### config.mk
export PLATFORM = asap7
export DESIGN_NAME = lhs_seq
export DESIGN_NICKNAME = d
export VERILOG_FILES = /design/src/rtl/lhs_seq.sv
export SDC_FILE = /design/constraint.sdc
export NUM_CORES = 1
export LEC_CHECK = 0
export BUFFER_PORTS_ARGS = -buffer_cell BUFx2_ASAP7_75t_R
export CAP_MARGIN = 20
export CORE_MARGIN = 1.5
export CORE_UTILIZATION = 47
export CORNER = BC
export DETAILED_ROUTE_END_ITERATION = 16
export PLACE_DENSITY = 0.86
export SLEW_MARGIN = 20
export SYNTH_ARGS = -nofsm -noshare
export SYNTH_HDL_FRONTEND = slang
export SYNTH_SLANG_ARGS = --single-unit
### constraint.sdc
# times in ps, capacitances in fF
create_clock -name clk -period 160 [get_ports clk]
set_input_delay 8 -clock clk [delete_from_list [all_inputs] [get_ports clk]]
set_output_delay 8 -clock clk [all_outputs]
set_load 2 [all_outputs]
### src/rtl/lhs_seq.sv
// lhs_seq: multi-bit shift/rotate sequencer for the single-bit lhs unit.
//
// Takes a shift request (operand, dir, mode, count). It issues one lhs step
// per bit and feeds the unit's registered output and carry back into the
// work register. The final value and carry are presented with a one-cycle
// done strobe.
//
// Ports:
//   clk, reset          system clock, async active-high reset
//   start               request strobe, sampled only in IDLE
//   dir, mode, count    0=left/1=right; 00 lsl, 01 rcl, 10 rot, 11 asr; steps
//   operand, carry_flag value to shift, incoming carry
//   lhs_operation       01 left, 10 right, 00 when not stepping
//   lhs_in              working value presented to lhs
//   lhs_carry_in        fill bit for the current step
//   lhs_step            clock qualifier for the lhs unit
//   lhs_out             registered result of the lhs unit
//   lhs_carry_out       registered carry of the lhs unit
//   result, carry       final value/carry, held until the next accepted start
//   busy, done          not-idle flag, one-cycle completion strobe
//
// state   | meaning
// --------+-----------------------------------------------------------
// IDLE    | waiting for start
// ISSUE   | lhs_step high, lhs registers W on this edge
// CAPTURE | lhs output valid, fold it back into W/C, count down R
// DONE    | result/carry valid, done strobe
module lhs_seq #(
  parameter int WIDTH = 8,
  parameter int CW    = 4
) (
  input  logic             clk,
  input  logic             reset,
  input  logic             start,
  input  logic             dir,
  input  logic [1:0]       mode,
  input  logic [CW-1:0]    count,
  input  logic [WIDTH-1:0] operand,
  input  logic             carry_flag,
  output logic [1:0]       lhs_operation,
  output logic [WIDTH-1:0] lhs_in,
  output logic             lhs_carry_in,
  output logic             lhs_step,
  input  logic [WIDTH-1:0] lhs_out,
  input  logic             lhs_carry_out,
  output logic [WIDTH-1:0] result,
  output logic             carry,
  output logic             busy,
  output logic             done
);

  localparam logic [1:0] S_IDLE    = 2'd0;
  localparam logic [1:0] S_ISSUE   = 2'd1;
  localparam logic [1:0] S_CAPTURE = 2'd2;
  localparam logic [1:0] S_DONE    = 2'd3;

  logic [1:0]       state;
  logic [WIDTH-1:0] w;
  logic             c;
  logic [CW-1:0]    r;
  logic             dir_q;
  logic [1:0]       mode_q;

  // result/carry are loaded on the transition into DONE (not from W in DONE)
  // so they are already valid in the cycle done is high.
  always_ff @(posedge clk or posedge reset) begin
    if (reset) begin
      state  <= S_IDLE;
      w      <= '0;
      c      <= 1'b0;
      r      <= '0;
      dir_q  <= 1'b0;
      mode_q <= 2'b00;
      result <= '0;
      carry  <= 1'b0;
    end else begin
      case (state)
        S_IDLE: begin
          if (start) begin
            w      <= operand;
            c      <= carry_flag;
            r      <= count;
            dir_q  <= dir;
            mode_q <= mode;
            if (count == '0) begin
              result <= operand;
              carry  <= carry_flag;
              state  <= S_DONE;
            end else begin
              state  <= S_ISSUE;
            end
          end
        end
        S_ISSUE: begin
          state <= S_CAPTURE;
        end
        S_CAPTURE: begin
          w <= lhs_out;
          c <= lhs_carry_out;
          r <= r - 1'b1;
          if (r == CW'(1)) begin
            result <= lhs_out;
            carry  <= lhs_carry_out;
            state  <= S_DONE;
          end else begin
            state  <= S_ISSUE;
          end
        end
        default: begin
          state <= S_IDLE;
        end
      endcase
    end
  end

  // Fill bit for the next step, chosen from the latched mode and direction.
  always_comb begin
    lhs_carry_in = 1'b0;
    case (mode_q)
      2'b01:   lhs_carry_in = c;
      2'b10:   lhs_carry_in = dir_q ? w[0] : w[WIDTH-1];
      2'b11:   lhs_carry_in = dir_q ? w[WIDTH-1] : 1'b0;
      default: lhs_carry_in = 1'b0;
    endcase
  end

  assign lhs_step      = (state == S_ISSUE);
  assign lhs_operation = lhs_step ? (dir_q ? 2'b10 : 2'b01) : 2'b00;
  assign lhs_in        = w;
  assign busy          = (state != S_IDLE);
  assign done          = (state == S_DONE);

endmodule

Word-level counts from Yosys, hierarchy flattened --
Cells that the tools add are included.
Storage, ports and cells: word-level logic and storage cells 49, input bits 28, flip-flop bits (word level) 27, output and inout port bits 23
Cells by class: muxes and demuxes 23, equal/unequal tests 10, reduce and logical (&&, ||, !) cells 7, $add $sub $neg 1
Operator list (count):
- 2-to-1 mux 8 bit | 4
- one-hot mux 8 bit (2 select lines) | 2
- 2-to-1 mux 2 bit | 5
- equality test 2 bit (second input constant) | 4
- one-hot mux 4 bit (2 select lines) | 1
- 2-to-1 mux 1 bit | 6
- != test 2 bit (second input constant) | 3
- one-hot mux 2 bit (3 select lines) | 1
- equality test 2 x 1 -> 1 bit (second input constant) | 2
- equality test 4 x 1 -> 1 bit (second input constant) | 1
- zero test 4 bit | 1
- 2-to-1 mux 4 bit | 1
- one-hot mux 1 bit (2 select lines) | 2
- AND reduction 2 bit | 2
- AND reduction 4 bit | 1
- nonzero test 2 bit | 2
- subtractor 4 x 1 -> 4 bit (second input constant) | 1
- one-hot mux 1 bit (3 select lines) | 1
- zero test 2 bit | 1

Depth between registers and ports, before layout --
Gate-level depths: netlist of run 1.
word-level depth 4, depth in mapped cells 6, mapped depth without buffers 4

Worst setup path before layout of run 1 --
No wires, ideal clock.
kind register to register, start reg state[0], end reg w[0], in the netlist lhs_in[0], path slack -0.9 ps, buffers on the path 2, period minus slack after synthesis 160.9 ps, cell stages (with the launch flop) 7, arrival 146.2 ps, required time 145.3 ps, setup time 14.7 ps, path through DFFASRHQNx1 -> BUFx6f -> INVx3 -> AO21x1 -> BUFx4f -> NAND2x1 -> OA21x2
Between the ends: cells in the longest elaborated chain, start to end 3, elaborated cells on any way between the ends 6, classes of those cells eq/ne: 2; mux: 1; reduce/logical: 3
Ends and longest elaborated chain:
- from (decl) | line 57 | logic [1:0] state;
- from (signal assigned) | line 68 | state <= S_IDLE;
- from (signal assigned) | line 88 | state <= S_DONE;
- from (signal assigned) | line 90 | state <= S_ISSUE;
- equality test 2 bit or zero test 2 bit (tied branches) | line 77 | case (state)
- nonzero test 2 bit (no line) or != test 2 bit (tied branches)
- AND reduction 2 bit (no line)
- to (signal assigned) | line 80 | w <= operand;
- to (signal assigned) | line 98 | w <= lhs_out;
- to (decl) | line 58 | logic [WIDTH-1:0] w;
Parallel ways exist; a longest one is shown, timed or not. A chain may end at the register's enable or synchronous reset.

Worst setup path in the final report of run 1 --
start reg mode_q[0], end out lhs_carry_in
Between the ends: cells in the longest elaborated chain, start to end 2, elaborated cells on any way between the ends 4, classes of those cells eq/ne: 3; mux: 1
Ends and longest elaborated chain:
- from (decl) | line 62 | logic [1:0] mode_q;
- from (signal assigned) | line 84 | mode_q <= mode;
- equality test 2 bit or equality test 2 x 1 -> 1 bit (tied branches) | line 119 | case (mode_q)
- one-hot mux 1 bit (3 select lines) (*) | line 119
- to (decl) | line 42 | output logic lhs_carry_in,
Every way passes the cells marked *; elsewhere a longest branch is shown, timed or not.

==> reports/metrics.yaml, run 1 <==
period_minus_slack_ps: 171.2
antenna_cells: 0
clk-insertion-delay-late_ps: 38
cts_made_buffers: 3
cp.required_ps: 152
crit_start: "mode_q[0]$_DFFE_PP0P_"
clk_pin_slew_worst_paths_ps: 32
place.gp.congestion: 0.5143
hold_slack_ps: 4.536
ios: 51
ant_nets: 0
hold_violations: 0
grt_pass1_vias: 1855
maxCapViolCount: 0
drive_above_1_share_pct: 50.88
crit_arrival_ps: 163
initial_core_util_pct: 50.10
vias: 2047
timing.final.max_slew_violations: 0
setup-violations-final: 19
cp-start-kind: "register"
worstPathMaxFanout: 4
synth-seq-area-share_pct: 46.34
fill_cells: 206
ys_types: 27
async_reset_ff_share_pct: 100.0
violations: "negative setup slack"
yosys_warnings: 1
worstMarginPinSlew_ps: 60.05
cts_buffer_depth: 2
period_share_pct: 107.0
fp.dieW_um: 9.855
power.total_mw: 1.858
worst_slack_ps: -11.16
rsz0062_at_grt: "true"
ys.flop_type: "DFFASRHQNx1"
drt-total-wl_um: 582
drt_first_iter_violations: 47
crit_chain: "BUFx3, BUFx3, OAI21x1, OA21x2, BUFx3"
p_leak_nw: 18.34
htree_levels: 1
grt_max_degree: 28
cp_num_buf_inv: 3
hold_start: "dir"
utilization_pct: 75.76
cp_top_family: "flip-flops"
ir_worst_vdd_mv: 10.95
critPathMaxStageDelay_ps: 56
drt_pass1_iterations: 4
clock_skew_ps: 3.742
cp_slowest_cell: "DFFASRHQNx1"
power_density_nw_per_um2: 55620
drc: 0
die_area_um2: 97.12
slew_headroom_pct: 81.24
syn_avg_cell_area_um2: 0.1355
cp_common_cell: "BUFx3"
numClockSinks: 27
pre_cts_ws_ps: -3.612
grt_use_total_pct: 6.774
reg2reg_from: "state[0]$_DFFE_PP0P_"
synthesis.area_um2: 22.09
grt_pass1_wl_um: 864
status: "complete, but fails checks"
cts_tree: "done"
die_h_um: 9.855
io_buffers: 50
max_clock_freq_mhz: 5842
grt-ovfl-total: 0
ys_seq_elements: 27
vias_per_cell: 6.147
crit_type: "register to output pin"
syn_inst: 163
root_buffer: "BUFx2"
fp-row-count: 24
area_growth_pct: 51.22
setup.worst_path.end_class: "output pin"
min_path_type: "primary input to register"
place_hpwl_um: 407.6
nNetsFinal: 314
routedWlPerCell_um: 1.748
fp.coreArea_um2: 44.09
==> cell families after synthesis <==
logic type	after synthesis	share of synthesized area (%)
compound gates	46	21.39
buf+inv	35	8.977
flops	27	46.34
other cells	1	0.1980
simple gates	54	23.10
==> report_power, final <==
part,switching (mW),leakage (nW),internal (mW)
clock network,0.0760,0.359,0.0684
registers,0.0931,3.26,0.458
logic,0.533,14.7,0.629
==> Yosys cell counts, types with 2 or more instances <==
cell type | n | area share (%)
DFFASRHQNx1 | 27 | 46
INVx1 | 26 | 5.1
OA21x2 | 24 | 11
NAND2x1 | 16 | 6.3
AND3x1 | 14 | 5.5
AO21x1 | 14 | 5.5
OR3x1 | 11 | 4.4
AND2x2 | 3 | 1.2
BUFx2 | 3 | 0.99
AND4x1 | 2 | 0.92
AO221x1 | 2 | 1.3
AO22x1 | 2 | 1.2
BUFx6f | 2 | 1.3
NOR2x1 | 2 | 0.79
NOR2x2 | 2 | 1.3
OAI21x1 | 2 | 1.1
==> per-stage QoR <==
stage | instances | TNS, ps | instance area (um2)
2_1_floorplan | 189 | 0 | 23.26
3_3_place_gp | 293 | -15.63 | 28.87
3_5_place_dp | 293 | -50.24 | 28.87
4_1_cts | 322 | -44.22 | 31.70
5_1_grt | 333 | -137.8 | 33.40
6_report | 333 | -75.96 | 33.40
==> cell type report <==
| class | count | area (um2) | share of cell area [%] |
|---|---|---|---|
| timing repair buffer | 96 | 8.106 | 24.27 |
| clock buffer | 4 | 0.4520 | 1.353 |
| tie | 27 | 1.181 | 3.536 |
| sequential | 27 | 10.24 | 30.64 |
| tap | 48 | 1.400 | 4.190 |
| inverter | 28 | 1.283 | 3.841 |
| multi-input combinational | 103 | 10.75 | 32.17 |
==> final timing paths <==
kind / endpoint / slack [ps] / depth (start not counted)
max: lhs_carry_in / -11 / 5
min: dir_q$_DFFE_PP0P_ / 5 / 4
max reg2reg: result[0]$_DFFE_PP0P_ / -7 / 5
min reg2reg: lhs_in[7]$_DFFE_PP0P_ / 50 / 2
max in group asynchronous: result[3]$_DFFE_PP0P_ / 131 / 5
min in group asynchronous: result[5]$_DFFE_PP0P_ / 12 / 5
==> worst min-delay path: stages <==
cell,delay [ps]
BUFx2,10
BUFx2,12
OR2x2,15
OA21x2,11
==> cell usage in the layout (no fill, tap or decap), drive strengths merged <==
cell       netlist  layout
OR2              1       1
AND3            15      16
AOI22            1       1
AO22             2       2
NAND2           16      17
NAND3            1       1
OA211            1       1
NOR2             4       5
AO21            14      14
DFFASRHQN       27      27
TIEHI            1      27
OAI21            2       2
AND4             2       2
OR3             11      11
AO221            2       2
INV             28      28
OA21            24      24
BUF              7     100
OR4              1       1
AND2             3       3
==> sequential cells by signal, summed over array words and instances (netlist names) <==
signal and flops:
mode_q 2, carry 1, r 4, lhs_in 8, state 2, c 1, dir_q 1, result 8
==> layer usage <==
| metal | global-route usage [%] | up-vias | routed length [um] |
|---|---|---|---|
| M1 | - | 759 | - |
| M2 | 14.93 | 1064 | 191 |
| M3 | 13.51 | 189 | 289 |
| M4 | 1.447 | 35 | 68 |
| M5 | 3.038 | 0 | 33 |
| M6 | 0 | 0 | 0 |
| M7 | 0 | - | 0 |
==> timing repair <==
action / CTS / global route
hold endpoints to repair: 51 / 3
cloned: 1 / 5
endpoints found under the setup margin: 23 / 26
setup buffers: 6 / 5
hold buffers: 18 / 1
pin swaps: 1 / 12
gates resized for setup: 15 / 14
(Power assumes the default switching activity.)
==> run 2, diff against run 1 <==
--- a/config.mk
+++ b/config.mk
@@ -11,6 +11,7 @@
 export CORE_UTILIZATION = 47
 export CORNER = BC
 export DETAILED_ROUTE_END_ITERATION = 16
+export HOLD_SLACK_MARGIN = 15.0
 export PLACE_DENSITY = 0.86
 export SLEW_MARGIN = 20
 export SYNTH_ARGS = -nofsm -noshare
==> run 2 against run 1 <==
Net effect:
- the flow still finishes with violations (negative setup slack)
- wire length rose by 12%
- power rose by 3.4%
- cell count increased by 9.3%
- sequential power rose by 1%
- count of clock-buffer cells in the layout stayed put
- sequential share of layout area decreased by 2.0 points
- fmax is 0.32% lower
- via count rose by 8.4%
- setup slack got worse by 0.55 ps
- combinational power rose by 4%
==> reports/metrics.yaml, run 2 (synthesized netlist as in run 1, its figures left out) <==
clk_pin_slew_worst_paths_ps: 33
cts_made_buffers: 3
rsz0062_at_grt: "true"
crit_start: "mode_q[0]$_DFFE_PP0P_"
max_clock_freq_mhz: 5824
slew_headroom_pct: 80.77
die_area_um2: 97.12
critPathMaxStageDelay_ps: 56
drive_above_1_share_pct: 56.65
initial_core_util_pct: 50.10
grt_pass1_vias: 2053
maxCapViolCount: 0
place.gp.congestion: 0.5143
period_minus_slack_ps: 171.7
final_common_cell: "BUFx2"
dpl.cell_count: 293
worstMarginPinSlew_ps: 61.55
final_cell_mix: "BUFx2, DFFASRHQNx1, TIEHIx1"
drt-total-wl_um: 649
min_path_type: "primary input to register"
worstPathMaxFanout: 4
clk-insertion-delay-late_ps: 39
crit_chain: "BUFx3, BUFx3, OAI21x1, OA21x2, BUFx3"
vias: 2219
status: "complete, but fails checks"
drc: 0
worst_slack_ps: -11.71
ant_nets: 0
power_density_nw_per_um2: 53700
htree_levels: 1
setup.worst_path.end_class: "output pin"
routedWlPerCell_um: 1.783
cp_top_family: "flip-flops"
die_h_um: 9.855
placed_cell_area_um2: 28.87
ios: 51
violations: "negative setup slack"
drt_first_iter_violations: 48
clock_skew_ps: 3.907
root_buffer: "BUFx2"
grt_pass1_wl_um: 972
reg2reg_from: "state[0]$_DFFE_PP0P_"
postLayoutCellArea_um2: 35.78
antenna_cells: 0
hold_violations: 0
fp.dieW_um: 9.855
timing.final.max_slew_violations: 0
crit_arrival_ps: 164
fp.coreArea_um2: 44.09
cp-start-kind: "register"
nNetsFinal: 345
power.total_mw: 1.921
pre_cts_ws_ps: -3.612
ir_worst_vdd_mv: 11.86
io_buffers: 50
hold_start: "start"
vias_per_cell: 6.096
cp_num_buf_inv: 3
p_leak_nw: 19.89
cts_buffer_depth: 2
period_share_pct: 107.3
cp_slowest_cell: "DFFASRHQNx1"
fp-row-count: 24
setup-violations-final: 14
drt_pass1_iterations: 2
crit_type: "register to output pin"
grt-ovfl-total: 0
numClockSinks: 27
cts_tree: "done"
fin_cells: 364
area_growth_pct: 61.98
cp_common_cell: "BUFx3"
grt_max_degree: 28
cp.required_ps: 152
grt_use_total_pct: 7.688
place_hpwl_um: 407.6
[run 2: cell count changes in the layout (fill, tap and decap cells not counted), sizes merged]
cell   before  now
BUF       100  132
NAND2      17   16
[run 2: path summary, 6_finish.rpt]
path,endpoint,slack (ps),depth (start not counted)
worst min-delay path,dir_q$_DFFE_PP0P_,16,4
max in group asynchronous,dir_q$_DFFE_PP0P_,119,6
worst min register to register,lhs_in[7]$_DFFE_PP0P_,50,2
min in group asynchronous,result[6]$_DFFE_PP0P_,22,6
worst max-delay path,lhs_carry_in,-12,5
worst max register to register,result[1]$_DFFE_PP0P_,-6,5
[run 2: area by class of cell]
| type | count | area [um2] |
|---|---|---|
| clock buffers | 4 | 0.4520 |
| fillers | 183 | 8.311 |
| inverters | 28 | 1.298 |
| multi-input cells | 102 | 10.83 |
| flip-flops and latches | 27 | 10.24 |
| well taps | 48 | 1.400 |
| tie cells | 27 | 1.181 |
| repair buffers | 128 | 10.38 |
[run 2: power by group]
group	internal [mW]	switching [mW]	leakage, nW
logic	0.664	0.551	16.3
clock network	0.0685	0.0788	0.359
registers	0.458	0.102	3.26
total	1.19	0.731	19.9
[run 2: what timing repair did]
item                       in CTS  in global routing
setup buffers                   6                  9
hold endpoints to repair       53                  0
pin swaps                       1                  8
resized for setup              15                 19
gates cloned                    1                  4
setup endpoints to repair      23                 26
hold buffers                   47                  0
[run 2: worst reg2reg max path, stage by stage (launching register included)]
cell	delay, ps
DFFASRHQNx1	50
BUFx3	19
AND4x1	29
AND3x4	26
OR3x1	14
OA21x2	16
[run 2: layer usage]
layer	share of wire, %	GRT usage [%]	vias up	routed length (um)
M6	0	0	0	0
M5	6.2	3.038	0	40
M7	0	0	-	0
M4	11	2.192	41	74
M2	32	15.60	1160	207
M1	-	-	820	-
M3	50	16.35	198	327
[run 2: stage by stage]
stage	util, %	hold WS, ps	TNS, ps
CTS	76.69	16.18	-44.22
detailed placement	65.48	24.61	-50.24
global route	81.15	14.22	-105.1
global placement	65.48	24.47	-15.63
finish	81.15	16.30	-63.22
floorplan	-	12.88	0
